This run uses the ASAP7 PDK with modified .lib files. The gates' delay, capacitance and power values were changed, so the results differ from those of the original ASAP7. The other PDK files (.lef, .gds, wire RC) are unchanged.

$ cat src/rtl/mel_seq_pkg.sv
// Shared types and sizing defaults for the mel filterbank MAC sequencer.
package mel_seq_pkg;

  localparam int POWER_W_DEF  = 31;
  localparam int COEFF_W_DEF  = 16;
  localparam int NUM_BINS_DEF = 257;
  localparam int NUM_MELS_DEF = 40;
  localparam int MEL_W_DEF    = 6;

  // The widest triangle spans fewer than 128 bins: 7 guard bits.
  localparam int BAND_GUARD_W = 7;

  function automatic int accum_w(input int power_w, input int coeff_w);
    return power_w + coeff_w + BAND_GUARD_W;
  endfunction

  localparam int ACCUM_W_DEF = accum_w(POWER_W_DEF, COEFF_W_DEF);

  typedef enum logic [2:0] {
    S_IDLE,
    S_FETCH,
    S_EMIT,
    S_MAC,
    S_FLUSH,
    S_FINAL
  } mel_seq_state_e;

  typedef struct packed {
    logic                   en;
    logic [MEL_W_DEF-1:0]   band_lo;
    logic [COEFF_W_DEF-1:0] w_lo;
    logic [COEFF_W_DEF-1:0] w_hi;
  } mel_coef_t;

endpackage

$ cat src/rtl/mel_mac_sequencer_emit_reg.sv
// Valid/ready holding register for completed mel band results.
module mel_emit_reg #(
  parameter int DATA_W = 54,
  parameter int IDX_W  = 6
) (
  input  logic              clk_i,
  input  logic              reset_i,
  input  logic              load_i,
  input  logic [DATA_W-1:0] data_i,
  input  logic [IDX_W-1:0]  idx_i,
  input  logic              last_i,
  input  logic              ready_i,
  output logic              valid_o,
  output logic [DATA_W-1:0] data_o,
  output logic [IDX_W-1:0]  idx_o,
  output logic              last_o,
  output logic              fire_o
);

  logic              valid_q, valid_d;
  logic [DATA_W-1:0] data_q, data_d;
  logic [IDX_W-1:0]  idx_q, idx_d;
  logic              last_q, last_d;

  assign fire_o = valid_q & ready_i;

  always_comb begin
    valid_d = valid_q;
    data_d  = data_q;
    idx_d   = idx_q;
    last_d  = last_q;
    if (load_i) begin
      valid_d = 1'b1;
      data_d  = data_i;
      idx_d   = idx_i;
      last_d  = last_i;
    end else if (fire_o) begin
      valid_d = 1'b0;
      last_d  = 1'b0;
    end
  end

  always_ff @(posedge clk_i) begin
    if (reset_i) begin
      valid_q <= 1'b0;
      data_q  <= '0;
      idx_q   <= '0;
      last_q  <= 1'b0;
    end else begin
      valid_q <= valid_d;
      data_q  <= data_d;
      idx_q   <= idx_d;
      last_q  <= last_d;
    end
  end

  assign valid_o = valid_q;
  assign data_o  = data_q;
  assign idx_o   = idx_q;
  assign last_o  = last_q;

endmodule

$ cat src/rtl/mel_mac_sequencer.sv
// Sequences two MAC lanes into triangular mel band energies.
// Define MEL_SEQ_FRAME_CNT_EN to add frame_done_o / frame_count_o.
module mel_mac_sequencer
  import mel_seq_pkg::*;
#(
  parameter int POWER_W  = POWER_W_DEF,
  parameter int COEFF_W  = COEFF_W_DEF,
  parameter int ACCUM_W  = accum_w(POWER_W, COEFF_W),
  parameter int NUM_BINS = NUM_BINS_DEF,
  parameter int NUM_MELS = NUM_MELS_DEF,
  parameter int MEL_W    = MEL_W_DEF
) (
  input  logic                        clk_i,
  input  logic                        reset_i,
  input  logic                        power_valid_i,
  output logic                        power_ready_o,
  input  logic [POWER_W-1:0]          power_i,
  output logic [$clog2(NUM_BINS)-1:0] coef_addr_o,
  input  logic [MEL_W+2*COEFF_W:0]    coef_data_i,
  output logic [POWER_W-1:0]          mac_power_o,
  output logic [2*COEFF_W-1:0]        mac_weight_o,
  output logic [1:0]                  mac_accumulate_o,
  output logic [1:0]                  mac_clear_o,
  input  logic [2*ACCUM_W-1:0]        mac_accum_i,
  output logic                        mel_valid_o,
  input  logic                        mel_ready_i,
  output logic [ACCUM_W-1:0]          mel_data_o,
  output logic [MEL_W-1:0]            mel_idx_o,
  output logic                        mel_last_o
`ifdef MEL_SEQ_FRAME_CNT_EN
  ,
  output logic                        frame_done_o,
  output logic [15:0]                 frame_count_o
`endif
);

  localparam int BIN_W = $clog2(NUM_BINS);

  mel_seq_state_e       state_q, state_d;
  logic [BIN_W-1:0]     bin_q, bin_d;
  logic [MEL_W-1:0]     prev_lo_q, prev_lo_d;
  logic [MEL_W-1:0]     lo_q, lo_d;
  logic                 en_q, en_d;
  logic [POWER_W-1:0]   power_q, power_d;
  logic [2*COEFF_W-1:0] weight_q, weight_d;
  logic [1:0]           lane_en_q, lane_en_d;

  logic               c_en, hi_ok;
  logic [MEL_W-1:0]   c_lo;
  logic [COEFF_W-1:0] c_wlo, c_whi;
  logic [1:0]         lo_mask, clear;
  logic               emit_load, emit_last, emit_fire;
  logic [ACCUM_W-1:0] emit_data;

  assign c_en  = coef_data_i[MEL_W+2*COEFF_W];
  assign c_lo  = coef_data_i[2*COEFF_W +: MEL_W];
  assign c_wlo = coef_data_i[COEFF_W +: COEFF_W];
  assign c_whi = coef_data_i[0 +: COEFF_W];

  // w_hi feeds band_lo+1, which may not exist for the top band.
  assign hi_ok   = (int'(c_lo) + 1) < NUM_MELS;
  assign lo_mask = c_lo[0] ? 2'b10 : 2'b01;

  assign emit_data = prev_lo_q[0] ? mac_accum_i[ACCUM_W +: ACCUM_W]
                                  : mac_accum_i[0 +: ACCUM_W];
  assign emit_last = (state_q == S_FLUSH);

  always_comb begin
    state_d   = state_q;
    bin_d     = bin_q;
    prev_lo_d = prev_lo_q;
    lo_d      = lo_q;
    en_d      = en_q;
    power_d   = power_q;
    weight_d  = weight_q;
    lane_en_d = lane_en_q;
    emit_load = 1'b0;
    clear     = 2'b00;
    unique case (state_q)
      S_IDLE: begin
        if (power_valid_i) begin
          power_d = power_i;
          if (bin_q == '0) clear = 2'b11;
          state_d = S_FETCH;
        end
      end
      S_FETCH: begin
        en_d      = c_en;
        lo_d      = c_lo;
        weight_d  = c_lo[0] ? {c_wlo, c_whi} : {c_whi, c_wlo};
        lane_en_d = c_en ? (lo_mask | (hi_ok ? ~lo_mask : 2'b00)) : 2'b00;
        if (c_en && bin_q != '0 && c_lo == prev_lo_q + 1'b1) begin
          emit_load = 1'b1;
          state_d   = S_EMIT;
        end else begin
          state_d = S_MAC;
        end
      end
      S_EMIT: begin
        if (emit_fire) begin
          clear   = prev_lo_q[0] ? 2'b10 : 2'b01;
          state_d = S_MAC;
        end
      end
      S_MAC: begin
        if (en_q) prev_lo_d = lo_q;
        if (bin_q == BIN_W'(NUM_BINS - 1)) begin
          state_d = S_FLUSH;
        end else begin
          bin_d   = bin_q + 1'b1;
          state_d = S_IDLE;
        end
      end
      S_FLUSH: begin
        emit_load = 1'b1;
        state_d   = S_FINAL;
      end
      S_FINAL: begin
        if (emit_fire) begin
          clear     = 2'b11;
          bin_d     = '0;
          prev_lo_d = '0;
          state_d   = S_IDLE;
        end
      end
      default: state_d = S_IDLE;
    endcase
  end

  always_ff @(posedge clk_i) begin
    if (reset_i) begin
      state_q   <= S_IDLE;
      bin_q     <= '0;
      prev_lo_q <= '0;
      lo_q      <= '0;
      en_q      <= 1'b0;
      power_q   <= '0;
      weight_q  <= '0;
      lane_en_q <= 2'b00;
    end else begin
      state_q   <= state_d;
      bin_q     <= bin_d;
      prev_lo_q <= prev_lo_d;
      lo_q      <= lo_d;
      en_q      <= en_d;
      power_q   <= power_d;
      weight_q  <= weight_d;
      lane_en_q <= lane_en_d;
    end
  end

  mel_emit_reg #(
    .DATA_W(ACCUM_W),
    .IDX_W (MEL_W)
  ) u_emit (
    .clk_i  (clk_i),
    .reset_i(reset_i),
    .load_i (emit_load),
    .data_i (emit_data),
    .idx_i  (prev_lo_q),
    .last_i (emit_last),
    .ready_i(mel_ready_i),
    .valid_o(mel_valid_o),
    .data_o (mel_data_o),
    .idx_o  (mel_idx_o),
    .last_o (mel_last_o),
    .fire_o (emit_fire)
  );

  assign power_ready_o    = (state_q == S_IDLE);
  assign coef_addr_o      = bin_q;
  assign mac_power_o      = power_q;
  assign mac_weight_o     = weight_q;
  assign mac_accumulate_o = (state_q == S_MAC) ? lane_en_q : 2'b00;
  assign mac_clear_o      = clear;

`ifdef MEL_SEQ_FRAME_CNT_EN
  logic        done_q, done_d;
  logic [15:0] cnt_q, cnt_d;

  always_comb begin
    done_d = (state_q == S_FINAL) && emit_fire;
    cnt_d  = cnt_q + (done_d ? 16'd1 : 16'd0);
  end

  always_ff @(posedge clk_i) begin
    if (reset_i) begin
      done_q <= 1'b0;
      cnt_q  <= '0;
    end else begin
      done_q <= done_d;
      cnt_q  <= cnt_d;
    end
  end

  assign frame_done_o  = done_q;
  assign frame_count_o = cnt_q;
`endif

endmodule
$ cat config.mk
export PLATFORM = asap7
export DESIGN_NAME = mel_mac_sequencer
export DESIGN_NICKNAME = d
export VERILOG_FILES = /design/src/rtl/mel_seq_pkg.sv /design/src/rtl/mel_mac_sequencer_emit_reg.sv /design/src/rtl/mel_mac_sequencer.sv
export SDC_FILE = /design/constraint.sdc
export NUM_CORES = 1
export LEC_CHECK = 0
export BC_NLDM_LIB_FILES = /design/modified/asap7sc7p5t_AO_RVT_FF_nldm_211120.lib /design/modified/asap7sc7p5t_INVBUF_RVT_FF_nldm_220122.lib /design/modified/asap7sc7p5t_OA_RVT_FF_nldm_211120.lib /design/modified/asap7sc7p5t_SIMPLE_RVT_FF_nldm_211120.lib /design/modified/asap7sc7p5t_SEQ_RVT_FF_nldm_220123.lib
export BUFFER_PORTS_ARGS = -buffer_cell BUFx2_ASAP7_75t_R
export CAP_MARGIN = 25
export CORE_MARGIN = 3
export CORE_UTILIZATION = 47
export CORNER = BC
export CTS_BUF_LIST = BUFx4_ASAP7_75t_R BUFx8_ASAP7_75t_R BUFx16f_ASAP7_75t_R
export DETAILED_ROUTE_END_ITERATION = 10
export PLACE_DENSITY = 0.81
export SYNTH_ARGS = -nofsm -noshare
export SYNTH_HDL_FRONTEND = slang
export SYNTH_SLANG_ARGS = --single-unit
$ cat constraint.sdc
# times in ps, capacitances in fF
create_clock -name clk_i -period 150 [get_ports clk_i]
set_clock_uncertainty 10 [all_clocks]
set_input_delay 30 -clock clk_i [delete_from_list [all_inputs] [get_ports clk_i]]
set_output_delay 30 -clock clk_i [all_outputs]
set_load 1 [all_outputs]
$ cat asap7_excerpts/config.mk
# From asap7/config.mk (excerpt)
# A value set with ?= is a default, which the design's own settings replace.
export DONT_USE_CELLS          = *x1p*_ASAP7* *xp*_ASAP7*
export DONT_USE_CELLS          += SDF* ICG*
export IO_PLACER_H             ?= M4
export IO_PLACER_V             ?= M5
export MIN_ROUTING_LAYER       ?= M2
export MIN_CLK_ROUTING_LAYER   ?= M4
export MAX_ROUTING_LAYER       ?= M7
$ cat asap7_excerpts/tech.lef
# From asap7/lef/asap7_tech_1x_201209.lef (excerpt)
LAYER M1
  TYPE ROUTING ;
  DIRECTION VERTICAL ;
  PITCH 0.036 ;
  WIDTH 0.018 ;
END M1
LAYER M2
  TYPE ROUTING ;
  DIRECTION HORIZONTAL ;
  WIDTH 0.018 ;
  PITCH 0.045 0.036 ;
END M2
LAYER M3
  TYPE ROUTING ;
  DIRECTION VERTICAL ;
  PITCH 0.036 ;
  WIDTH 0.018 ;
END M3
LAYER M4
  TYPE ROUTING ;
  DIRECTION HORIZONTAL ;
  PITCH 0.048 ;
  WIDTH 0.024 ;
END M4
LAYER M5
  TYPE ROUTING ;
  DIRECTION VERTICAL ;
  PITCH 0.048 ;
  WIDTH 0.024 ;
END M5
LAYER M6
  TYPE ROUTING ;
  DIRECTION HORIZONTAL ;
  PITCH 0.064 ;
  WIDTH 0.032 ;
END M6
LAYER M7
  TYPE ROUTING ;
  DIRECTION VERTICAL ;
  PITCH 0.064 ;
  WIDTH 0.032 ;
  TYPE ROUTING ;
  DIRECTION VERTICAL ;
END M7
# From asap7/lef/asap7sc7p5t_28_R_1x_220121a.lef (excerpt)
SITE asap7sc7p5t
  CLASS CORE ;
  SIZE 0.054 BY 0.270 ;
END asap7sc7p5t
$ cat asap7_excerpts/setRC.tcl
# From asap7/setRC.tcl (excerpt)
# kohm/um and fF/um, for estimates until the routed wires are extracted.
set_layer_rc -layer M2 -resistance 4.62311E-02 -capacitance 1.84542E-01
set_layer_rc -layer M3 -resistance 3.63251E-02 -capacitance 1.53955E-01
set_layer_rc -layer M4 -resistance 2.03083E-02 -capacitance 1.89434E-01
set_layer_rc -layer M5 -resistance 1.93005E-02 -capacitance 1.71593E-01
set_layer_rc -layer M6 -resistance 1.18619E-02 -capacitance 1.76146E-01
set_layer_rc -layer M7 -resistance 1.25311E-02 -capacitance 1.47030E-01
set_wire_rc -signal -resistance 3.23151E-02 -capacitance 1.73323E-01
set_wire_rc -clock -resistance 5.13971E-02 -capacitance 1.44549E-01
$ cat asap7_excerpts/modified/cells.lib
/* modified .lib (not the original values) */
/* An excerpt, not the whole library; the values are the modified ones that the flow read. Cells:
   for some kinds of gate, the type with the most total area after synthesis of run 1. It also
   covers part of the worst setup path after synthesis of run 1. Delay tables are given for some
   arcs of that path, cut to the rows and columns near its slews and loads. Where several tables fit
   an arc's edges, the slowest sets its delay; tables that set no delay on this path are left out.
   The other tables are samples, cut to their first index points. Units and nominal conditions, the
   same in each file, are given once. Other cells, attributes and tables are omitted. */
/* /design/modified/asap7sc7p5t_AO_RVT_FF_nldm_211120.lib (modified) */
library (asap7sc7p5t_AO_RVT_FF_nldm_211120) {
  delay_model : table_lookup;
  capacitive_load_unit (1,ff);
  leakage_power_unit : "1pW";
  time_unit : "1ps";
  voltage_unit : "1V";
  nom_voltage : 0.77;
  lu_table_template (delay_template_7x7_x1) {
    variable_1 : input_net_transition;
    variable_2 : total_output_net_capacitance;
  }
  power_lut_template (power_template_7x7_x1) {
    variable_1 : input_transition_time;
    variable_2 : total_output_net_capacitance;
  }
  cell (AOI211x1_ASAP7_75t_R) {
    area : 0.17496;
    leakage_power () {
      value : 77.5696;
    }
    pin (Y) {
      direction : output;
      function : "(!A1 * !B * !C) + (!A2 * !B * !C)";
      timing () {
        related_pin : "B";
        timing_sense : negative_unate;
        timing_type : combinational;
        when : "(!A1 * A2 * !C)";
        cell_rise (delay_template_7x7_x1) {
          index_1 ("5, 10");
          index_2 ("0.72, 1.44");
          values ( \
            "5.79314, 7.52649", \
            "6.50082, 8.24426" \
          );
        }
      }
      internal_power () {
        related_pin : "C";
        when : "(!A1 * !A2 * !B)";
        rise_power (power_template_7x7_x1) {
          index_1 ("5, 10, 20");
          index_2 ("0.72, 1.44");
          values ( \
            "0.396236, 0.403145", \
            "0.387397, 0.392089", \
            "0.385624, 0.387699" \
          );
        }
      }
    }
    pin (A1) {
      direction : input;
      capacitance : 0.741774;
      rise_capacitance : 0.734751;
      fall_capacitance : 0.741774;
    }
    pin (A2) {
      direction : input;
      capacitance : 0.80757;
      rise_capacitance : 0.794761;
      fall_capacitance : 0.80757;
    }
    pin (B) {
      direction : input;
      capacitance : 0.789809;
      rise_capacitance : 0.776597;
      fall_capacitance : 0.789809;
    }
    pin (C) {
      direction : input;
      capacitance : 0.858341;
      rise_capacitance : 0.858341;
      fall_capacitance : 0.857004;
    }
  }
}
/* /design/modified/asap7sc7p5t_INVBUF_RVT_FF_nldm_220122.lib (modified) */
library (asap7sc7p5t_INVBUF_RVT_FF_nldm_211120) {
  lu_table_template (delay_template_7x7_x1) {
    variable_1 : input_net_transition;
    variable_2 : total_output_net_capacitance;
  }
  cell (BUFx2_ASAP7_75t_R) {
    area : 0.0729;
    leakage_power () {
      value : 113.942;
    }
    pin (Y) {
      direction : output;
      function : "A";
    }
    pin (A) {
      direction : input;
      capacitance : 0.525108;
      rise_capacitance : 0.525108;
      fall_capacitance : 0.524802;
    }
  }
  cell (BUFx3_ASAP7_75t_R) {
    area : 0.08748;
    pin (Y) {
      direction : output;
      function : "A";
      timing () {
        related_pin : "A";
        timing_sense : positive_unate;
        timing_type : combinational;
        cell_fall (delay_template_7x7_x1) {
          index_1 ("5, 10, 20");
          index_2 ("1.44, 2.88, 5.76");
          values ( \
            "8.2792, 9.37428, 11.2214", \
            "9.37666, 10.4725, 12.3151", \
            "11.474, 12.5673, 14.4133" \
          );
        }
      }
    }
    pin (A) {
      direction : input;
      capacitance : 0.631097;
      rise_capacitance : 0.630963;
      fall_capacitance : 0.631097;
    }
  }
  cell (INVx1_ASAP7_75t_R) {
    area : 0.04374;
    leakage_power () {
      value : 32.6162;
    }
    pin (Y) {
      direction : output;
      function : "!A";
      timing () {
        related_pin : "A";
        timing_sense : negative_unate;
        timing_type : combinational;
        cell_rise (delay_template_7x7_x1) {
          index_1 ("5, 10, 20");
          index_2 ("0.72, 1.44, 2.88");
          values ( \
            "2.62551, 3.62383, 5.57869", \
            "3.37267, 4.47393, 6.41998", \
            "4.43003, 5.89285, 8.19789" \
          );
        }
      }
    }
    pin (A) {
      direction : input;
      capacitance : 0.560647;
      rise_capacitance : 0.560616;
      fall_capacitance : 0.560647;
    }
  }
}
/* /design/modified/asap7sc7p5t_OA_RVT_FF_nldm_211120.lib (modified) */
library (asap7sc7p5t_OA_RVT_FF_nldm_211120) {
  lu_table_template (delay_template_7x7_x1) {
    variable_1 : input_net_transition;
    variable_2 : total_output_net_capacitance;
  }
  power_lut_template (power_template_7x7_x1) {
    variable_1 : input_transition_time;
    variable_2 : total_output_net_capacitance;
  }
  cell (OA211x2_ASAP7_75t_R) {
    area : 0.11664;
    leakage_power () {
      value : 141.732;
    }
    pin (Y) {
      direction : output;
      function : "(A1 * B * C) + (A2 * B * C)";
      timing () {
        related_pin : "A2";
        timing_sense : positive_unate;
        timing_type : combinational;
        cell_fall (delay_template_7x7_x1) {
          index_1 ("5, 10");
          index_2 ("1.44, 2.88");
          values ( \
            "18.0321, 20.2979", \
            "19.0816, 21.3383" \
          );
        }
      }
      internal_power () {
        related_pin : "C";
        when : "(!A1 * A2 * B)";
        rise_power (power_template_7x7_x1) {
          index_1 ("5, 10, 20");
          index_2 ("1.44, 2.88");
          values ( \
            "0.266058, 0.273013", \
            "0.263591, 0.270311", \
            "0.260528, 0.266206" \
          );
        }
      }
    }
    pin (A1) {
      direction : input;
      capacitance : 0.465403;
      rise_capacitance : 0.46151;
      fall_capacitance : 0.465403;
    }
    pin (A2) {
      direction : input;
      capacitance : 0.49056;
      rise_capacitance : 0.490258;
      fall_capacitance : 0.49056;
    }
    pin (B) {
      direction : input;
      capacitance : 0.375835;
      rise_capacitance : 0.375835;
      fall_capacitance : 0.37005;
    }
    pin (C) {
      direction : input;
      capacitance : 0.384644;
      rise_capacitance : 0.384644;
      fall_capacitance : 0.377662;
    }
  }
}
/* /design/modified/asap7sc7p5t_SIMPLE_RVT_FF_nldm_211120.lib (modified) */
library (asap7sc7p5t_SIMPLE_RVT_FF_nldm_250407) {
  lu_table_template (delay_template_7x7) {
    variable_1 : input_net_transition;
    variable_2 : total_output_net_capacitance;
  }
  cell (AND2x2_ASAP7_75t_R) {
    area : 0.08748;
    cell_leakage_power : 127.031;
    leakage_power () {
      value : 127.031;
    }
    pin (Y) {
      direction : output;
      function : "(A * B)";
      timing () {
        related_pin : "A";
        timing_sense : positive_unate;
        timing_type : combinational;
        cell_rise (delay_template_7x7) {
          index_1 ("5, 10, 20");
          index_2 ("1.44, 2.88");
          values ( \
            "7.3299, 8.585", \
            "7.81915, 9.07305", \
            "8.6923, 9.95285" \
          );
        }
      }
    }
    pin (A) {
      direction : input;
      capacitance : 0.407179;
      rise_capacitance : 0.407179;
      fall_capacitance : 0.39905;
    }
    pin (B) {
      direction : input;
      capacitance : 0.415448;
      rise_capacitance : 0.41482;
      fall_capacitance : 0.415448;
    }
  }
  cell (NAND2x1_ASAP7_75t_R) {
    area : 0.08748;
    cell_leakage_power : 113.185;
    leakage_power () {
      value : 113.185;
    }
    pin (Y) {
      direction : output;
      function : "(!A) + (!B)";
      timing () {
        related_pin : "A";
        timing_sense : negative_unate;
        timing_type : combinational;
        cell_rise (delay_template_7x7) {
          index_1 ("5, 10, 20");
          index_2 ("0.72, 1.44");
          values ( \
            "4.57541, 5.75675", \
            "5.54245, 6.73084", \
            "7.25364, 8.66763" \
          );
        }
      }
    }
    pin (A) {
      direction : input;
      capacitance : 0.841604;
      rise_capacitance : 0.841604;
      fall_capacitance : 0.815342;
    }
    pin (B) {
      direction : input;
      capacitance : 0.842829;
      rise_capacitance : 0.841573;
      fall_capacitance : 0.842829;
    }
  }
  cell (NOR2x1_ASAP7_75t_R) {
    area : 0.08748;
    cell_leakage_power : 67.8919;
    leakage_power () {
      value : 67.8919;
    }
    pin (Y) {
      direction : output;
      function : "(!A * !B)";
      timing () {
        related_pin : "A";
        timing_sense : negative_unate;
        timing_type : combinational;
        cell_rise (delay_template_7x7) {
          index_1 ("5, 10, 20");
          index_2 ("0.72, 1.44, 2.88");
          values ( \
            "4.39324, 5.61638, 8.0087", \
            "5.18236, 6.44454, 8.84883", \
            "6.199, 7.70387, 10.3754" \
          );
        }
      }
    }
    pin (A) {
      direction : input;
      capacitance : 1.07855;
      rise_capacitance : 1.04222;
      fall_capacitance : 1.07855;
    }
    pin (B) {
      direction : input;
      capacitance : 1.09315;
      rise_capacitance : 1.09315;
      fall_capacitance : 1.09121;
    }
  }
  cell (OR3x1_ASAP7_75t_R) {
    area : 0.08748;
    cell_leakage_power : 77.9032;
    leakage_power () {
      value : 77.9032;
    }
    pin (Y) {
      direction : output;
      function : "(A) + (B) + (C)";
    }
    pin (A) {
      direction : input;
      capacitance : 0.640621;
      rise_capacitance : 0.640621;
      fall_capacitance : 0.639418;
    }
    pin (B) {
      direction : input;
      capacitance : 0.600923;
      rise_capacitance : 0.589431;
      fall_capacitance : 0.600923;
    }
    pin (C) {
      direction : input;
      capacitance : 0.633343;
      rise_capacitance : 0.6205;
      fall_capacitance : 0.633343;
    }
  }
  cell (OR4x1_ASAP7_75t_R) {
    area : 0.10206;
    pin (Y) {
      direction : output;
      function : "(A) + (B) + (C) + (D)";
      timing () {
        related_pin : "B";
        timing_sense : positive_unate;
        timing_type : combinational;
        cell_fall (delay_template_7x7) {
          index_1 ("5, 10, 20");
          index_2 ("1.44, 2.88");
          values ( \
            "22.6275, 26.624", \
            "23.4271, 27.423", \
            "25.2403, 29.238" \
          );
        }
      }
    }
    pin (A) {
      direction : input;
      capacitance : 0.643791;
      rise_capacitance : 0.643791;
      fall_capacitance : 0.642272;
    }
    pin (B) {
      direction : input;
      capacitance : 0.601372;
      rise_capacitance : 0.590101;
      fall_capacitance : 0.601372;
    }
    pin (C) {
      direction : input;
      capacitance : 0.600087;
      rise_capacitance : 0.587673;
      fall_capacitance : 0.600087;
    }
    pin (D) {
      direction : input;
      capacitance : 0.617834;
      rise_capacitance : 0.604337;
      fall_capacitance : 0.617834;
    }
  }
  cell (XNOR2x2_ASAP7_75t_R) {
    area : 0.16038;
    cell_leakage_power : 246.984;
    leakage_power () {
      value : 246.984;
    }
    pin (Y) {
      direction : output;
      function : "(A * B) + (!A * !B)";
      timing () {
        related_pin : "B";
        timing_sense : non_unate;
        timing_type : combinational;
        cell_rise (delay_template_7x7) {
          index_1 ("10, 20");
          index_2 ("1.44, 2.88");
          values ( \
            "17.8334, 19.6916", \
            "19.9935, 21.8505" \
          );
        }
      }
    }
    pin (A) {
      direction : input;
      capacitance : 1.13635;
      rise_capacitance : 1.12962;
      fall_capacitance : 1.13635;
    }
    pin (B) {
      direction : input;
      capacitance : 1.06506;
      rise_capacitance : 1.06506;
      fall_capacitance : 0.964128;
    }
  }
}
/* /design/modified/asap7sc7p5t_SEQ_RVT_FF_nldm_220123.lib (modified) */
library (asap7sc7p5t_SEQ_RVT_FF_nldm_220123) {
  lu_table_template (delay_template_7x7) {
    variable_1 : input_net_transition;
    variable_2 : total_output_net_capacitance;
  }
  power_lut_template (passive_power_template_7x1) {
    variable_1 : input_transition_time;
  }
  cell (DFFHQNx1_ASAP7_75t_R) {
    area : 0.2916;
    leakage_power () {
      value : 128.093;
    }
    pin (QN) {
      direction : output;
      function : "IQN";
      timing () {
        related_pin : "CLK";
        timing_sense : non_unate;
        timing_type : rising_edge;
        cell_fall (delay_template_7x7) {
          index_1 ("5, 10, 20");
          index_2 ("0.72, 1.44, 2.88");
          values ( \
            "18.366, 20.3997, 23.6923", \
            "19.2352, 21.2707, 24.5641", \
            "20.7828, 22.8189, 26.1088" \
          );
        }
      }
    }
    pin (CLK) {
      direction : input;
      capacitance : 0.54289;
      rise_capacitance : 0.538147;
      fall_capacitance : 0.54289;
      internal_power () {
        when : "(!D * !QN)";
        fall_power (passive_power_template_7x1) {
          index_1 ("5, 10, 20");
          values ( \
            "0.781034, 0.774729, 0.769118" \
          );
        }
      }
    }
    pin (D) {
      direction : input;
      capacitance : 0.646204;
      rise_capacitance : 0.646204;
      fall_capacitance : 0.644026;
    }
    ff (IQN,IQNN) {
      clocked_on : "CLK";
      next_state : "!D";
    }
  }
}
Results with the modified .lib:
# Use of the excerpt's cells after synthesis of run 1
[synth_cell_usage]
columns = ["lib_cell", "count", "area_um2"]
rows = [
  ["DFFHQNx1", 152, 44.323],
  ["AOI211x1", 93, 16.271],
  ["OA211x2", 126, 14.697],
  ["NAND2x1", 152, 13.297],
  ["BUFx2", 100, 7.290],
  ["INVx1", 161, 7.042],
  ["AND2x2", 15, 1.312],
  ["OR3x1", 11, 0.962],
  ["XNOR2x2", 5, 0.802],
  ["BUFx3", 8, 0.700],
  ["OR4x1", 3, 0.306],
  ["NOR2x1", 3, 0.262],
  ["types not in the excerpt (18)", 106, 11.504],
  ["total", 935, 118.769],
]

# Slew, load and delay along the worst setup path after synthesis of run 1
# No wires, ideal clock.
[synth_path_start]
path_type = "flip-flop to flip-flop"
launch_clock_arrival_ps = 0.0
[synth_arcs]
columns = ["lib_cell", "pins", "edges", "input_slew_ps", "fanout", "load_cap_fF", "arc_delay_ps", "t_out_ps"]
rows = [
  ["DFFHQNx1", "CLK->QN", "rise->fall", 0.0, 1, 0.63, 17.2, 17.2],
  ["BUFx3", "A->Y", "fall->fall", 7.0, 7, 5.38, 11.4, 28.7],
  ["OR4x1", "B->Y", "fall->fall", 8.3, 3, 2.00, 24.7, 53.4],
  ["XNOR2x2", "B->Y", "fall->rise", 13.9, 1, 1.07, 18.2, 71.6],
  ["OAI21x1", "A1->Y", "rise->fall", 6.5, 2, 0.93, 5.2, 76.8],
  ["OA211x2", "A1->Y", "fall->fall", 7.6, 1, 1.21, 18.2, 95.0],
  ["BUFx6f", "A->Y", "fall->fall", 8.6, 8, 6.62, 10.2, 105.1],
  ["BUFx3", "A->Y", "fall->fall", 6.1, 10, 5.31, 11.2, 116.3],
  ["OA211x2", "A2->Y", "fall->fall", 8.2, 1, 0.79, 17.7, 134.0],
  ["AOI211x1", "B->Y", "fall->rise", 7.8, 1, 0.65, 6.0, 140.0],
]
[synth_path_end]
arrival_time_ps = 140.0
required_time_ps = 131.2
slack_ps = -8.8

Results with the modified .lib:
==> results of run 1 <==
## timing repair
action / 4_1_cts / 5_1_grt
setup buffers: 12 / 2
hold buffers: 275 / 117
endpoints found under the setup margin: 67 / 78
pin swaps: 11 / 14
gates cloned: 11 / 1
resized for setup: 53 / 9
hold endpoints to repair: 128 / 63
## per-stage QoR
| step | utilization | hold slack [ps] | total power, mW | worst slack, ps |
|---|---|---|---|---|
| finish | 0.7553 | 1.553 | 4.816 | -21.92 |
| CTS | 0.7196 | -11.52 | 4.720 | -27.11 |
| detailed placement | 0.5849 | 11.75 | 2.548 | -21.38 |
| global route | 0.7553 | 0.3136 | 4.905 | -27.63 |
| floorplan | - | 11.19 | 2.326 | -8.241 |
| global placement | 0.5849 | 11.84 | 2.543 | -21.31 |
## flip-flops by register name (all words and copies together), names as in the netlist
name	flops
mac_weight_o	32
mac_power_o	31
coef_addr_o	9
u_emit.valid_o	1
u_emit.idx_o	6
prev_lo_q	6
u_emit.data_o	54
state_q	3
en_q	1
u_emit.last_o	1
lane_en_q	2
lo_q	6
## where the power goes
part / switching (mW) / leakage, nW / internal, mW
Clock: 0.846 / 8.61 / 1.16
Sequential: 0.0428 / 21.1 / 1.79
Combinational: 0.383 / 117 / 0.601
## logic make-up after synthesis
group,count (synthesis),synth area share
AO/OA/AOI/OAI,286,0.3198
XOR/XNOR,9,0.01228
buffers and inverters,276,0.1352
flip-flops,152,0.3732
AND/OR/NAND/NOR,212,0.1596
## placed cells by master (no fill, tap or decap), types with 4 or more instances in the layout
cell type,n
AND2x2_ASAP7_75t_R,15
AND3x1_ASAP7_75t_R,13
AO21x1_ASAP7_75t_R,36
AOI211x1_ASAP7_75t_R,93
BUFx16f_ASAP7_75t_R,16
BUFx2_ASAP7_75t_R,703
BUFx3_ASAP7_75t_R,53
BUFx6f_ASAP7_75t_R,32
CKINVDCx8_ASAP7_75t_R,6
DFFHQNx1_ASAP7_75t_R,151
INVx1_ASAP7_75t_R,160
NAND2x1_ASAP7_75t_R,151
OA211x2_ASAP7_75t_R,126
OA21x2_ASAP7_75t_R,11
OAI21x1_ASAP7_75t_R,7
OAI22x1_ASAP7_75t_R,7
OR2x2_ASAP7_75t_R,4
OR3x1_ASAP7_75t_R,11
XNOR2x2_ASAP7_75t_R,5
## tightest hold or removal path, delay by kind of cell
kind,cells,cell delay [ps]
buf+inv,3,29
compound gates,1,7
## area by class of cell
class / count / area, um2 / share of cell area
clock buffer: 17 / 5.234 / 0.02846
clock inverter: 15 / 3.966 / 0.02156
inverter: 161 / 7.057 / 0.03837
multi-input combinational: 508 / 58.71 / 0.3192
sequential: 152 / 44.34 / 0.2411
timing repair buffer: 791 / 61.28 / 0.3332
tap: 114 / 3.324 / 0.01808
## worst min-delay path by stage
stage	from	end	slack, ps	depth (start not counted)
after floorplan	u_emit.data_o[0]	u_emit.data_o[0]	11	1
after detailed placement	u_emit.data_o[9]	u_emit.data_o[9]	12	1
after global placement	u_emit.data_o[52]	u_emit.data_o[52]	12	1
after global routing	power_i[1]	mac_power_o[1]	0.3	4
final	power_valid_i	state_q[0]	2	4
after CTS	mac_accum_i[80]	u_emit.data_o[26]	-12	4
## metal layers
layer / share of wire / global-route usage / vias up
M3: 0.47 / 0.1941 / 1098
M6: 0.00021 / 0 / 0
M2: 0.31 / 0.2062 / 6287
M4: 0.17 / 0.07416 / 179
M1: - / - / 4500
M7: 0 / 0 / -
M5: 0.051 / 0.03327 / 4
==> impl_summary.log, run 1 <==
[metrics] Leak Pwr: 147.2 nW
[metrics] clock tree root buffer cell: BUFx4_ASAP7_75t_R
[metrics] sum of buffers and inverters on the critical path: 3
[metrics] final estimated routing congestion in global placement: 0.5405
[metrics] layout cell share with drive strength beyond 1: 0.6046
[metrics] status: complete, but fails checks
[metrics] cell repeated most along the worst path: BUFx6f_ASAP7_75t_R
[metrics] CP max-delay cell: OA211x2_ASAP7_75t_R
[metrics] cell area power density: 26190 nW/um2
[metrics] wire length of the first global-routing pass: 6266 um
[metrics] M3 wire len: 2241 um
[metrics] largest buffer count on any clock path: 2
[metrics] least setup slack across all paths after layout: -21.92 ps
[metrics] Via Count: 12070
[metrics] Critical Path Stages: 9
[metrics] number of warnings printed during yosys synthesis: 1
[metrics] number of cells on the worst reg-to-reg path: 9
[metrics] insertion delay to the later sink of the worst-skew pair: 50 ps
[metrics] Clock Sink Count: 152
[metrics] worst ir drop on vdd: 15.82 mV
[metrics] setup repair after global routing missed its margin: yes
[metrics] number of fill cells: 906
[metrics] Initial Util: 0.4878
[metrics] mean cell area of the mapped netlist: 0.1270 um2
[metrics] post-DR vias/cell: 6.865
[metrics] Tcrit/Tclk final: 1.146
[metrics] DRC viols: 0
[metrics] TritonCTS clock tree: built
[metrics] detailed placer's ending HPWL: 2877 um
[metrics] count of different cell masters after synthesis: 30
[metrics] Tot GR Track Use: 0.1033
[metrics] setup slack, reg-to-reg: -22 ps
[metrics] failing checks: negative setup slack
[metrics] ranking of synthesized cells by instance count: INVx1_ASAP7_75t_R (161), DFFHQNx1_ASAP7_75t_R (152), NAND2x1_ASAP7_75t_R (152)
[metrics] drt first pass iters: 4
[metrics] syn nets: 1117
[metrics] number of placed cells counting well taps: 1314
[metrics] highest attainable clock frequency: 5.817 GHz
[metrics] M4 wire length: 818 um
[metrics] crit-path max FO: 7
[metrics] top-level I/O count: 321
[metrics] count of input and output buffers: 320
[metrics] worst r2r src: prev_lo_q[2]
[metrics] arrival time at the worst endpoint: 202 ps
[metrics] H-tree Lvls: 4
[metrics] fraction of registers with async set or reset after synthesis: 0
[metrics] area post-placement: 142.4 um2
[metrics] global route overflow: 0
[metrics] critical path start-end classification: register to register
[metrics] pin count of the biggest net entering global routing: 57
[metrics] max-slew violation count: 0
[metrics] cell with the most instances after synthesis: INVx1_ASAP7_75t_R
[metrics] antenna viol nets, final: 0
[metrics] M2 wire length: 1482 um
[metrics] endpoints failing hold: 0
[metrics] max-capacitance violation count: 0
[metrics] Seq/Total Area, Yosys: 0.3732
[metrics] synthesis-to-finish area growth: 54.85%
[metrics] number of DRC violations after detailed-routing iteration 0: 308
[metrics] synthesized instance count: 935
[metrics] netlist area before placement: 118.8 um2
[metrics] area of the die: 479.4 um2
[metrics] Finish-stage setup viols: 67
[metrics] CP Launch Point: prev_lo_q[2]
[metrics] Worst-Margin Slew: 98.21 ps
[metrics] final wirelength: 4790 um
[metrics] CP Data Required Time: 180 ps
[metrics] Num CTS Buffers: 17
[metrics] relative max-transition margin: 0.6931
[metrics] Critical R2R Capture: u_emit.data_o[5]
[metrics] via count of the first global-routing pass: 10700
[metrics] synthesized flop and latch total: 152
[metrics] number of nets in the layout: 1813
[metrics] Hold Path Class: primary input to register
[metrics] category of cells accounting for the largest share of critical-path delay: compound AO/OA/AOI/OAI gates
[metrics] most area-consuming cells after synthesis: DFFHQNx1_ASAP7_75t_R (37%), AOI211x1_ASAP7_75t_R (14%), OA211x2_ASAP7_75t_R (12%)
[metrics] Ant. Diodes: 0
[metrics] clock transition at the registers of the reported paths: 9 ps
[metrics] Final min period: 171.9 ps
[metrics] crit-path max cell delay: 26 ps
[metrics] top cell type by total area after synthesis: DFFHQNx1_ASAP7_75t_R
[metrics] category of the worst setup path capture point: register
[metrics] critical path startpoint category: register
[metrics] Setup TNS: -1060 ps
[metrics] area of the core region: 243.5 um2
[metrics] capture point of the worst path: u_emit.data_o[5]
[metrics] Top FF cell, synth: DFFHQNx1_ASAP7_75t_R
[metrics] ordered list of cells on the worst path: BUFx6f, XNOR2x2, OR3x1, AND5x1, OA211x2, BUFx6f, BUFx6f, OA211x2, AOI211x1
[metrics] routed length per placed instance: 2.725 um
[metrics] non-filler instance count after layout: 1758
[metrics] standard-cell rows: 57
[metrics] design area: 183.9 um2
[metrics] floorplan die height: 21.90 um
[metrics] post-synth top area share: 0.3732
[metrics] horizontal extent of the die: 21.90 um
Power figures use the tool's default switching activity.
==> run 2, diff against run 1 <==
--- a/config.mk
+++ b/config.mk
@@ -5,6 +5,7 @@
 export SDC_FILE = /design/constraint.sdc
 export NUM_CORES = 1
 export LEC_CHECK = 0
+export ABC_AREA = 1
 export BC_NLDM_LIB_FILES = /design/modified/asap7sc7p5t_AO_RVT_FF_nldm_211120.lib /design/modified/asap7sc7p5t_INVBUF_RVT_FF_nldm_220122.lib /design/modified/asap7sc7p5t_OA_RVT_FF_nldm_211120.lib /design/modified/asap7sc7p5t_SIMPLE_RVT_FF_nldm_211120.lib /design/modified/asap7sc7p5t_SEQ_RVT_FF_nldm_220123.lib
 export BUFFER_PORTS_ARGS = -buffer_cell BUFx2_ASAP7_75t_R
 export CAP_MARGIN = 25
@@ -13,7 +14,7 @@
 export CORNER = BC
 export CTS_BUF_LIST = BUFx4_ASAP7_75t_R BUFx8_ASAP7_75t_R BUFx16f_ASAP7_75t_R
 export DETAILED_ROUTE_END_ITERATION = 10
-export PLACE_DENSITY = 0.81
+export PLACE_DENSITY = 0.8
 export SYNTH_ARGS = -nofsm -noshare
 export SYNTH_HDL_FRONTEND = slang
 export SYNTH_SLANG_ARGS = --single-unit
Results with the modified .lib:
==> run 2 against run 1 <==
  * Sequential share of layout area shrank 0.11 points
  * Sequential power rose by 4%
  * Critical path type is now register to output port
  * Critical endpoint is now mac_clear_o[0]
  * Non-clock buffer count down 23
  * Clock-buffer cell count up 1
  * Largest cell class is now multi-input gates
  * Die area up 1.5%
  * Setup slack better by 9.2 ps
  * The flow still finishes with violations (negative setup slack)
  * Combinational power rose by 32%
  * Worst hold slack got worse by 0.26 ps
  * Global-route usage fell by 0.84 points
==> impl_summary.log, run 2 <==
[metrics] max-capacitance violation count: 0
[metrics] top cell type by total area after synthesis: DFFHQNx1_ASAP7_75t_R
[metrics] failing checks: negative setup slack
[metrics] highest attainable clock frequency: 6.147 GHz
[metrics] top-level I/O count: 321
[metrics] number of nets in the layout: 1960
[metrics] standard-cell rows: 58
[metrics] netlist area before placement: 121.2 um2
[metrics] Hold Path Class: primary input to register
[metrics] insertion delay to the later sink of the worst-skew pair: 51 ps
[metrics] count of input and output buffers: 320
[metrics] non-filler instance count after layout: 1907
[metrics] count of different cell masters after synthesis: 24
[metrics] fraction of registers with async set or reset after synthesis: 0
[metrics] synthesized instance count: 1056
[metrics] post-DR vias/cell: 6.323
[metrics] DRC viols: 0
[metrics] worst ir drop on vdd: 12.92 mV
[metrics] number of warnings printed during yosys synthesis: 1
[metrics] Worst-Margin Slew: 81.81 ps
[metrics] Total Power Consumption: 5.110 mW
[metrics] Clock Sink Count: 152
[metrics] cell area power density: 27650 nW/um2
[metrics] final wirelength: 4194 um
[metrics] layout cell share with drive strength beyond 1: 0.5567
[metrics] Top FF cell, synth: DFFHQNx1_ASAP7_75t_R
[metrics] M3 wire len: 2014 um
[metrics] ranking of synthesized cells by instance count: NAND2x1_ASAP7_75t_R (197), INVx1_ASAP7_75t_R (191), DFFHQNx1_ASAP7_75t_R (152)
[metrics] TritonCTS clock tree: built
[metrics] Via Count: 12060
[metrics] cell with the most instances after synthesis: NAND2x1_ASAP7_75t_R
[metrics] Finish-stage setup viols: 18
[metrics] clock tree root buffer cell: BUFx4_ASAP7_75t_R
[metrics] pin count of the biggest net entering global routing: 51
[metrics] Tot GR Track Use: 0.09485
[metrics] Ant. Diodes: 0
[metrics] drt first pass iters: 4
[metrics] Leak Pwr: 155.1 nW
[metrics] endpoints failing hold: 0
[metrics] arrival time at the worst endpoint: 123 ps
[metrics] M4 wire length: 510 um
[metrics] design area: 184.8 um2
[metrics] routed length per placed instance: 2.199 um
[metrics] crit-path max FO: 25
[metrics] Tcrit/Tclk final: 1.085
[metrics] number of fill cells: 1094
[metrics] category of the worst setup path capture point: output port
[metrics] critical path startpoint category: register
[metrics] most frequent standard cell in the layout excluding fill and tap cells: BUFx2_ASAP7_75t_R
[metrics] max-slew violation count: 0
[metrics] clock transition at the registers of the reported paths: 7 ps
[metrics] M2 wire length: 1232 um
[metrics] final estimated routing congestion in global placement: 0.5406
[metrics] area of the core region: 250.3 um2
[metrics] post-synth top area share: 0.3656
[metrics] Initial Util: 0.4844
[metrics] CP Data Required Time: 110 ps
[metrics] mean cell area of the mapped netlist: 0.1148 um2
[metrics] number of DRC violations after detailed-routing iteration 0: 134
[metrics] global route overflow: 0
[metrics] least setup slack across all paths after layout: -12.69 ps
[metrics] Largest register FFs: 54
[metrics] largest buffer count on any clock path: 2
[metrics] number of placed cells counting well taps: 1449
[metrics] syn nets: 1238
[metrics] status: complete, but fails checks
[metrics] wire length of the first global-routing pass: 5834 um
[metrics] critical path start-end classification: register to output port
[metrics] antenna viol nets, final: 0
[metrics] area of the die: 486.7 um2
[metrics] synthesis-to-finish area growth: 52.44%
[metrics] Seq/Total Area, Yosys: 0.3656
[metrics] relative max-transition margin: 0.7443
[metrics] area post-placement: 145.3 um2
[metrics] detailed placer's ending HPWL: 2812 um
[metrics] via count of the first global-routing pass: 11090
[metrics] Setup TNS: -52.84 ps
[metrics] floorplan die height: 22.06 um
[metrics] setup repair after global routing missed its margin: yes
[metrics] commonest cells after routing, fill and taps aside: BUFx2_ASAP7_75t_R (729), NAND2x1_ASAP7_75t_R (194), INVx1_ASAP7_75t_R (187)
[metrics] synthesized flop and latch total: 152
[metrics] horizontal extent of the die: 22.06 um
[metrics] most area-consuming cells after synthesis: DFFHQNx1_ASAP7_75t_R (37%), NAND2x1_ASAP7_75t_R (14%), AOI21x1_ASAP7_75t_R (11%)
[metrics] Final min period: 162.7 ps
[metrics] Num CTS Buffers: 17
[metrics] H-tree Lvls: 4
-- run 2: power by group --
part	switching [mW]	total, mW	internal (mW)
sequential	0.0493	1.91	1.87
combinational	0.507	1.30	0.790
clock	0.756	1.90	1.14
total	1.31	5.11	3.80
-- run 2: worst max-delay path, stage by stage, from the launching register on --
cell and delay [ps]:
DFFHQNx1_ASAP7_75t_R 22, BUFx6f_ASAP7_75t_R 11, BUFx12f_ASAP7_75t_R 10, AO21x1_ASAP7_75t_R 11
BUFx3_ASAP7_75t_R 9
-- run 2: final timing paths --
| kind | startpoint | endpoint | slack [ps] | cells past startpoint |
|---|---|---|---|---|
| hold / removal | mac_accum_i[52] | u_emit.data_o[52] | 1 | 6 |
| setup / recovery | prev_lo_q[0] | mac_clear_o[0] | -13 | 4 |
| setup reg to reg | prev_lo_q[0] | u_emit.data_o[37] | -4 | 14 |
| hold reg to reg | lane_en_q[1] | lane_en_q[1] | 14 | 3 |
-- run 2: cell families (layout without fill, tap and decap cells) --
group | Yosys count | after routing | synth area share
DFF | 152 | 152 | 0.3656
and+or+nand+nor | 315 | 315 | 0.2374
xor gates and xnor gates | 2 | 2 | 0.002646
buffers and inverters | 256 | 991 | 0.1117
AOI/OAI and AO/OA | 331 | 331 | 0.2827
-- run 2: metal layers --
metal  track usage  up-vias  share of wire
M1               -     4751              -
M2          0.1649     6201           0.29
M3          0.1938      814           0.48
M4         0.04833      278           0.12
M5         0.05842        8           0.10
M6               0        6              0
M7               0        -              0
-- run 2: final cells by class --
class                           instances  area [um2]  share of cell area
Multi-Input combinational cell        648       63.67              0.3445
Timing Repair Buffer                  768       57.45              0.3108
Sequential cell                       152       44.35              0.2400
Inverter                              191       8.413             0.04552
Clock buffer                           18       5.336             0.02887
Tap cell                              116       3.383             0.01830
Clock inverter                         14       2.231             0.01207
-- run 2: timing repair --
item | 4_1_cts | 5_1_grt
resized for setup | 13 | 8
endpoints found under the setup margin | 4 | 4
gates cloned | 0 | 1
pin swaps | 4 | 1
endpoints found under the hold margin | 131 | 48
setup buffers | 12 | 2
hold buffers | 299 | 112
-- run 2: per-stage QoR --
stage	hold slack, ps	setup slack, ps	utilization
3_5_place_dp	13.71	11.90	0.5804
5_1_grt	-0.6318	-15.68	0.7384
6_report	1.291	-12.69	0.7384
2_1_floorplan	13.02	20.99	-
4_1_cts	-12.43	-11.26	0.7032
3_3_place_gp	13.76	12.48	0.5804
==> run 3, diff against run 2 <==
--- a/config.mk
+++ b/config.mk
@@ -5,7 +5,6 @@
 export SDC_FILE = /design/constraint.sdc
 export NUM_CORES = 1
 export LEC_CHECK = 0
-export ABC_AREA = 1
 export BC_NLDM_LIB_FILES = /design/modified/asap7sc7p5t_AO_RVT_FF_nldm_211120.lib /design/modified/asap7sc7p5t_INVBUF_RVT_FF_nldm_220122.lib /design/modified/asap7sc7p5t_OA_RVT_FF_nldm_211120.lib /design/modified/asap7sc7p5t_SIMPLE_RVT_FF_nldm_211120.lib /design/modified/asap7sc7p5t_SEQ_RVT_FF_nldm_220123.lib
 export BUFFER_PORTS_ARGS = -buffer_cell BUFx2_ASAP7_75t_R
 export CAP_MARGIN = 25
@@ -14,7 +13,7 @@
 export CORNER = BC
 export CTS_BUF_LIST = BUFx4_ASAP7_75t_R BUFx8_ASAP7_75t_R BUFx16f_ASAP7_75t_R
 export DETAILED_ROUTE_END_ITERATION = 10
-export PLACE_DENSITY = 0.8
+export PLACE_DENSITY = 0.81
 export SYNTH_ARGS = -nofsm -noshare
 export SYNTH_HDL_FRONTEND = slang
 export SYNTH_SLANG_ARGS = --single-unit
==> constraint.sdc (replaced) <==
# times in ps, capacitances in fF
create_clock -name clk_i -period 145 [get_ports clk_i]
set_clock_uncertainty 10 [all_clocks]
set_input_delay 29 -clock clk_i [delete_from_list [all_inputs] [get_ports clk_i]]
set_output_delay 29 -clock clk_i [all_outputs]
set_load 1 [all_outputs]
Results with the modified .lib:
==> run 3 against run 2 <==
  * The run still ends with negative setup slack unresolved
  * First-iteration DRC count rose by 130%
  * Setup slack got worse by 24 ps
  * Clock power rose by 7%
  * Die area fell by 1.5%
  * Final area rose by 0.50%
  * Global-route usage rose by 1.1 points
  * Combinational power fell by 21%
  * Flip-flop and latch count did not move
  * Worst hold slack got worse by 0.57 ps
  * Register-to-register slack got worse by 29 ps
  * Via count rose by 3.0%
  * Largest power group is now the clock network
==> impl_summary.log, run 3 (synthesized netlist as in run 1, its figures left out) <==
[metrics] wire length of the first global-routing pass: 6429 um
[metrics] Int Power: 3.658 mW
[metrics] largest buffer count on any clock path: 2
[metrics] TritonCTS clock tree: built
[metrics] capture point of the worst path: mac_clear_o[1]
[metrics] number of fill cells: 934
[metrics] Via Count: 12420
[metrics] Finish-stage setup viols: 69
[metrics] NetSw: 1.296 mW
[metrics] standard-cell rows: 57
[metrics] floorplan die height: 21.90 um
[metrics] least setup slack across all paths after layout: -36.93 ps
[metrics] Ant. Diodes: 0
[metrics] number of cells on the worst reg-to-reg path: 10
[metrics] Leak Pwr: 152.5 nW
[metrics] commonest cells after routing, fill and taps aside: BUFx2_ASAP7_75t_R (709), INVx1_ASAP7_75t_R (160), NAND2x1_ASAP7_75t_R (152)
[metrics] Worst-Margin Slew: 110.1 ps
[metrics] antenna viol nets, final: 0
[metrics] insertion delay to the later sink of the worst-skew pair: 50 ps
[metrics] top-level I/O count: 321
[metrics] CP Data Required Time: 106 ps
[metrics] clock network fraction of design power: 0.410
[metrics] area of the core region: 243.5 um2
[metrics] synthesis-to-finish area growth: 56.41%
[metrics] layout cell share with drive strength beyond 1: 0.6100
[metrics] count of input and output buffers: 320
[metrics] Largest register FFs: 54
[metrics] Comb pwr share: 0.208
[metrics] setup slack, reg-to-reg: -34 ps
[metrics] Post-Place Setup Slack: -26.18 ps
[metrics] Initial Util: 0.4878
[metrics] max-capacitance violation count: 0
[metrics] M2 wire length: 1503 um
[metrics] share of total power consumed by net switching: 0.2616
[metrics] endpoints failing hold: 0
[metrics] Tot GR Track Use: 0.1063
[metrics] critical path start-end classification: register to output port
[metrics] Final min period: 181.9 ps
[metrics] H-tree Lvls: 4
[metrics] setup repair after global routing missed its margin: yes
[metrics] DRC viols: 0
[metrics] Tcrit/Tclk final: 1.255
[metrics] critical path startpoint category: register
[metrics] Hold Path Class: primary input to register
[metrics] fraction of power consumed by sequential logic: 0.382
[metrics] via count of the first global-routing pass: 10850
[metrics] M4 wire length: 876 um
[metrics] crit-path max FO: 24
[metrics] relative max-transition margin: 0.6560
[metrics] status: complete, but fails checks
[metrics] area of the die: 479.4 um2
[metrics] pin count of the biggest net entering global routing: 64
[metrics] arrival time at the worst endpoint: 143 ps
[metrics] final estimated routing congestion in global placement: 0.5487
[metrics] Clock Sink Count: 152
[metrics] failing checks: negative setup slack
[metrics] worst r2r src: prev_lo_q[0]
[metrics] Num CTS Buffers: 17
[metrics] most frequent standard cell in the layout excluding fill and tap cells: BUFx2_ASAP7_75t_R
[metrics] worst hold slack: 0.7257 ps
[metrics] category of the worst setup path capture point: output port
[metrics] final wirelength: 4977 um
[metrics] CP Launch Point: prev_lo_q[0]
[metrics] number of nets in the layout: 1834
[metrics] number of placed cells counting well taps: 1322
[metrics] horizontal extent of the die: 21.90 um
[metrics] M3 wire len: 2302 um
[metrics] clock tree root buffer cell: BUFx4_ASAP7_75t_R
[metrics] number of DRC violations after detailed-routing iteration 0: 302
[metrics] Setup TNS: -1872 ps
[metrics] cell area power density: 26670 nW/um2
[metrics] post-DR vias/cell: 6.988
[metrics] detailed placer's ending HPWL: 2904 um
[metrics] max-slew violation count: 0
[metrics] global route overflow: 0
[metrics] clock transition at the registers of the reported paths: 11 ps
[metrics] routed length per placed instance: 2.799 um
[metrics] highest attainable clock frequency: 5.497 GHz
[metrics] worst ir drop on vdd: 13.57 mV
[metrics] Critical R2R Capture: u_emit.data_o[38]
[metrics] non-filler instance count after layout: 1778
[metrics] drt first pass iters: 4
run 3: cell count changes in the layout (fill, tap and decap cells not counted), moves of 9 or more:
| cell | change |
|---|---|
| AND2x2_ASAP7_75t_R | -53 |
| AO21x1_ASAP7_75t_R | -61 |
| AOI211x1_ASAP7_75t_R | +91 |
| AOI21x1_ASAP7_75t_R | -107 |
| BUFx2_ASAP7_75t_R | -20 |
| BUFx3_ASAP7_75t_R | +33 |
| BUFx6f_ASAP7_75t_R | +24 |
| INVx1_ASAP7_75t_R | -27 |
| NAND2x1_ASAP7_75t_R | -42 |
| NAND3x1_ASAP7_75t_R | -13 |
| OA211x2_ASAP7_75t_R | +125 |
| OA21x2_ASAP7_75t_R | -102 |
| OR3x1_ASAP7_75t_R | +9 |
run 3: worst max-delay path: stages, from the launching register on:
cell                  delay [ps]
DFFHQNx1_ASAP7_75t_R          23
BUFx10_ASAP7_75t_R            12
BUFx12f_ASAP7_75t_R           12
INVx1_ASAP7_75t_R              5
BUFx6f_ASAP7_75t_R             9
AO21x1_ASAP7_75t_R             9
BUFx3_ASAP7_75t_R              9
run 3: metrics by stage:
step | cell area [um2] | utilization | total power, mW
floorplan | 119.2 | - | 2.407
global placement | 143.4 | 0.5890 | 2.634
detailed placement | 143.4 | 0.5890 | 2.639
CTS | 176.7 | 0.7256 | 4.826
global route | 185.8 | 0.7629 | 5.037
finish | 185.8 | 0.7629 | 4.953
run 3: how the worst min path moves through the flow:
stage	from	endpoint	slack [ps]	cells past startpoint
after floorplan	u_emit.data_o[0]	u_emit.data_o[0]	11	1
after global placement	u_emit.data_o[46]	u_emit.data_o[46]	12	1
after detailed placement	mac_weight_o[20]	mac_weight_o[20]	12	1
after CTS	mac_accum_i[23]	u_emit.data_o[23]	-13	4
after global routing	power_i[22]	mac_power_o[22]	0.06	4
final	power_i[3]	mac_power_o[3]	0.7	4
run 3: cell type report:
cell class	count	area (um2)	area share
clock inverter	14	3.237	0.01742
inverter	161	7.057	0.03799
sequential	152	44.35	0.2388
clock buffer	17	5.234	0.02818
timing repair buffer	812	63.89	0.3439
tap	114	3.324	0.01789
multi-input combinational	508	58.67	0.3158
run 3: repair_timing:
item | in CTS | in global routing
pin swaps | 8 | 14
cloned | 17 | 1
hold endpoints to repair | 134 | 62
resized for setup | 51 | 19
setup buffers | 12 | 6
endpoints found under the setup margin | 67 | 67
hold buffers | 277 | 116
run 3: power groups by stage:
| stage | combinational, mW | sequential, mW | clock [mW] |
|---|---|---|---|
| floorplan | 0.481 | 1.93 | 0 |
| global placement | 0.703 | 1.93 | 0 |
| detailed placement | 0.708 | 1.93 | 0 |
| CTS | 0.912 | 1.90 | 2.02 |
| global route | 1.07 | 1.89 | 2.08 |
| finish | 1.03 | 1.89 | 2.03 |
run 3: layer usage:
metal / vias up / GRT usage / share of wire
M1: 4540 / - / -
M2: 6428 / 0.2071 / 0.30
M3: 1226 / 0.1990 / 0.46
M4: 230 / 0.07456 / 0.18
M5: 0 / 0.04285 / 0.059
M6: 0 / 0 / 0
M7: - / 0 / 0
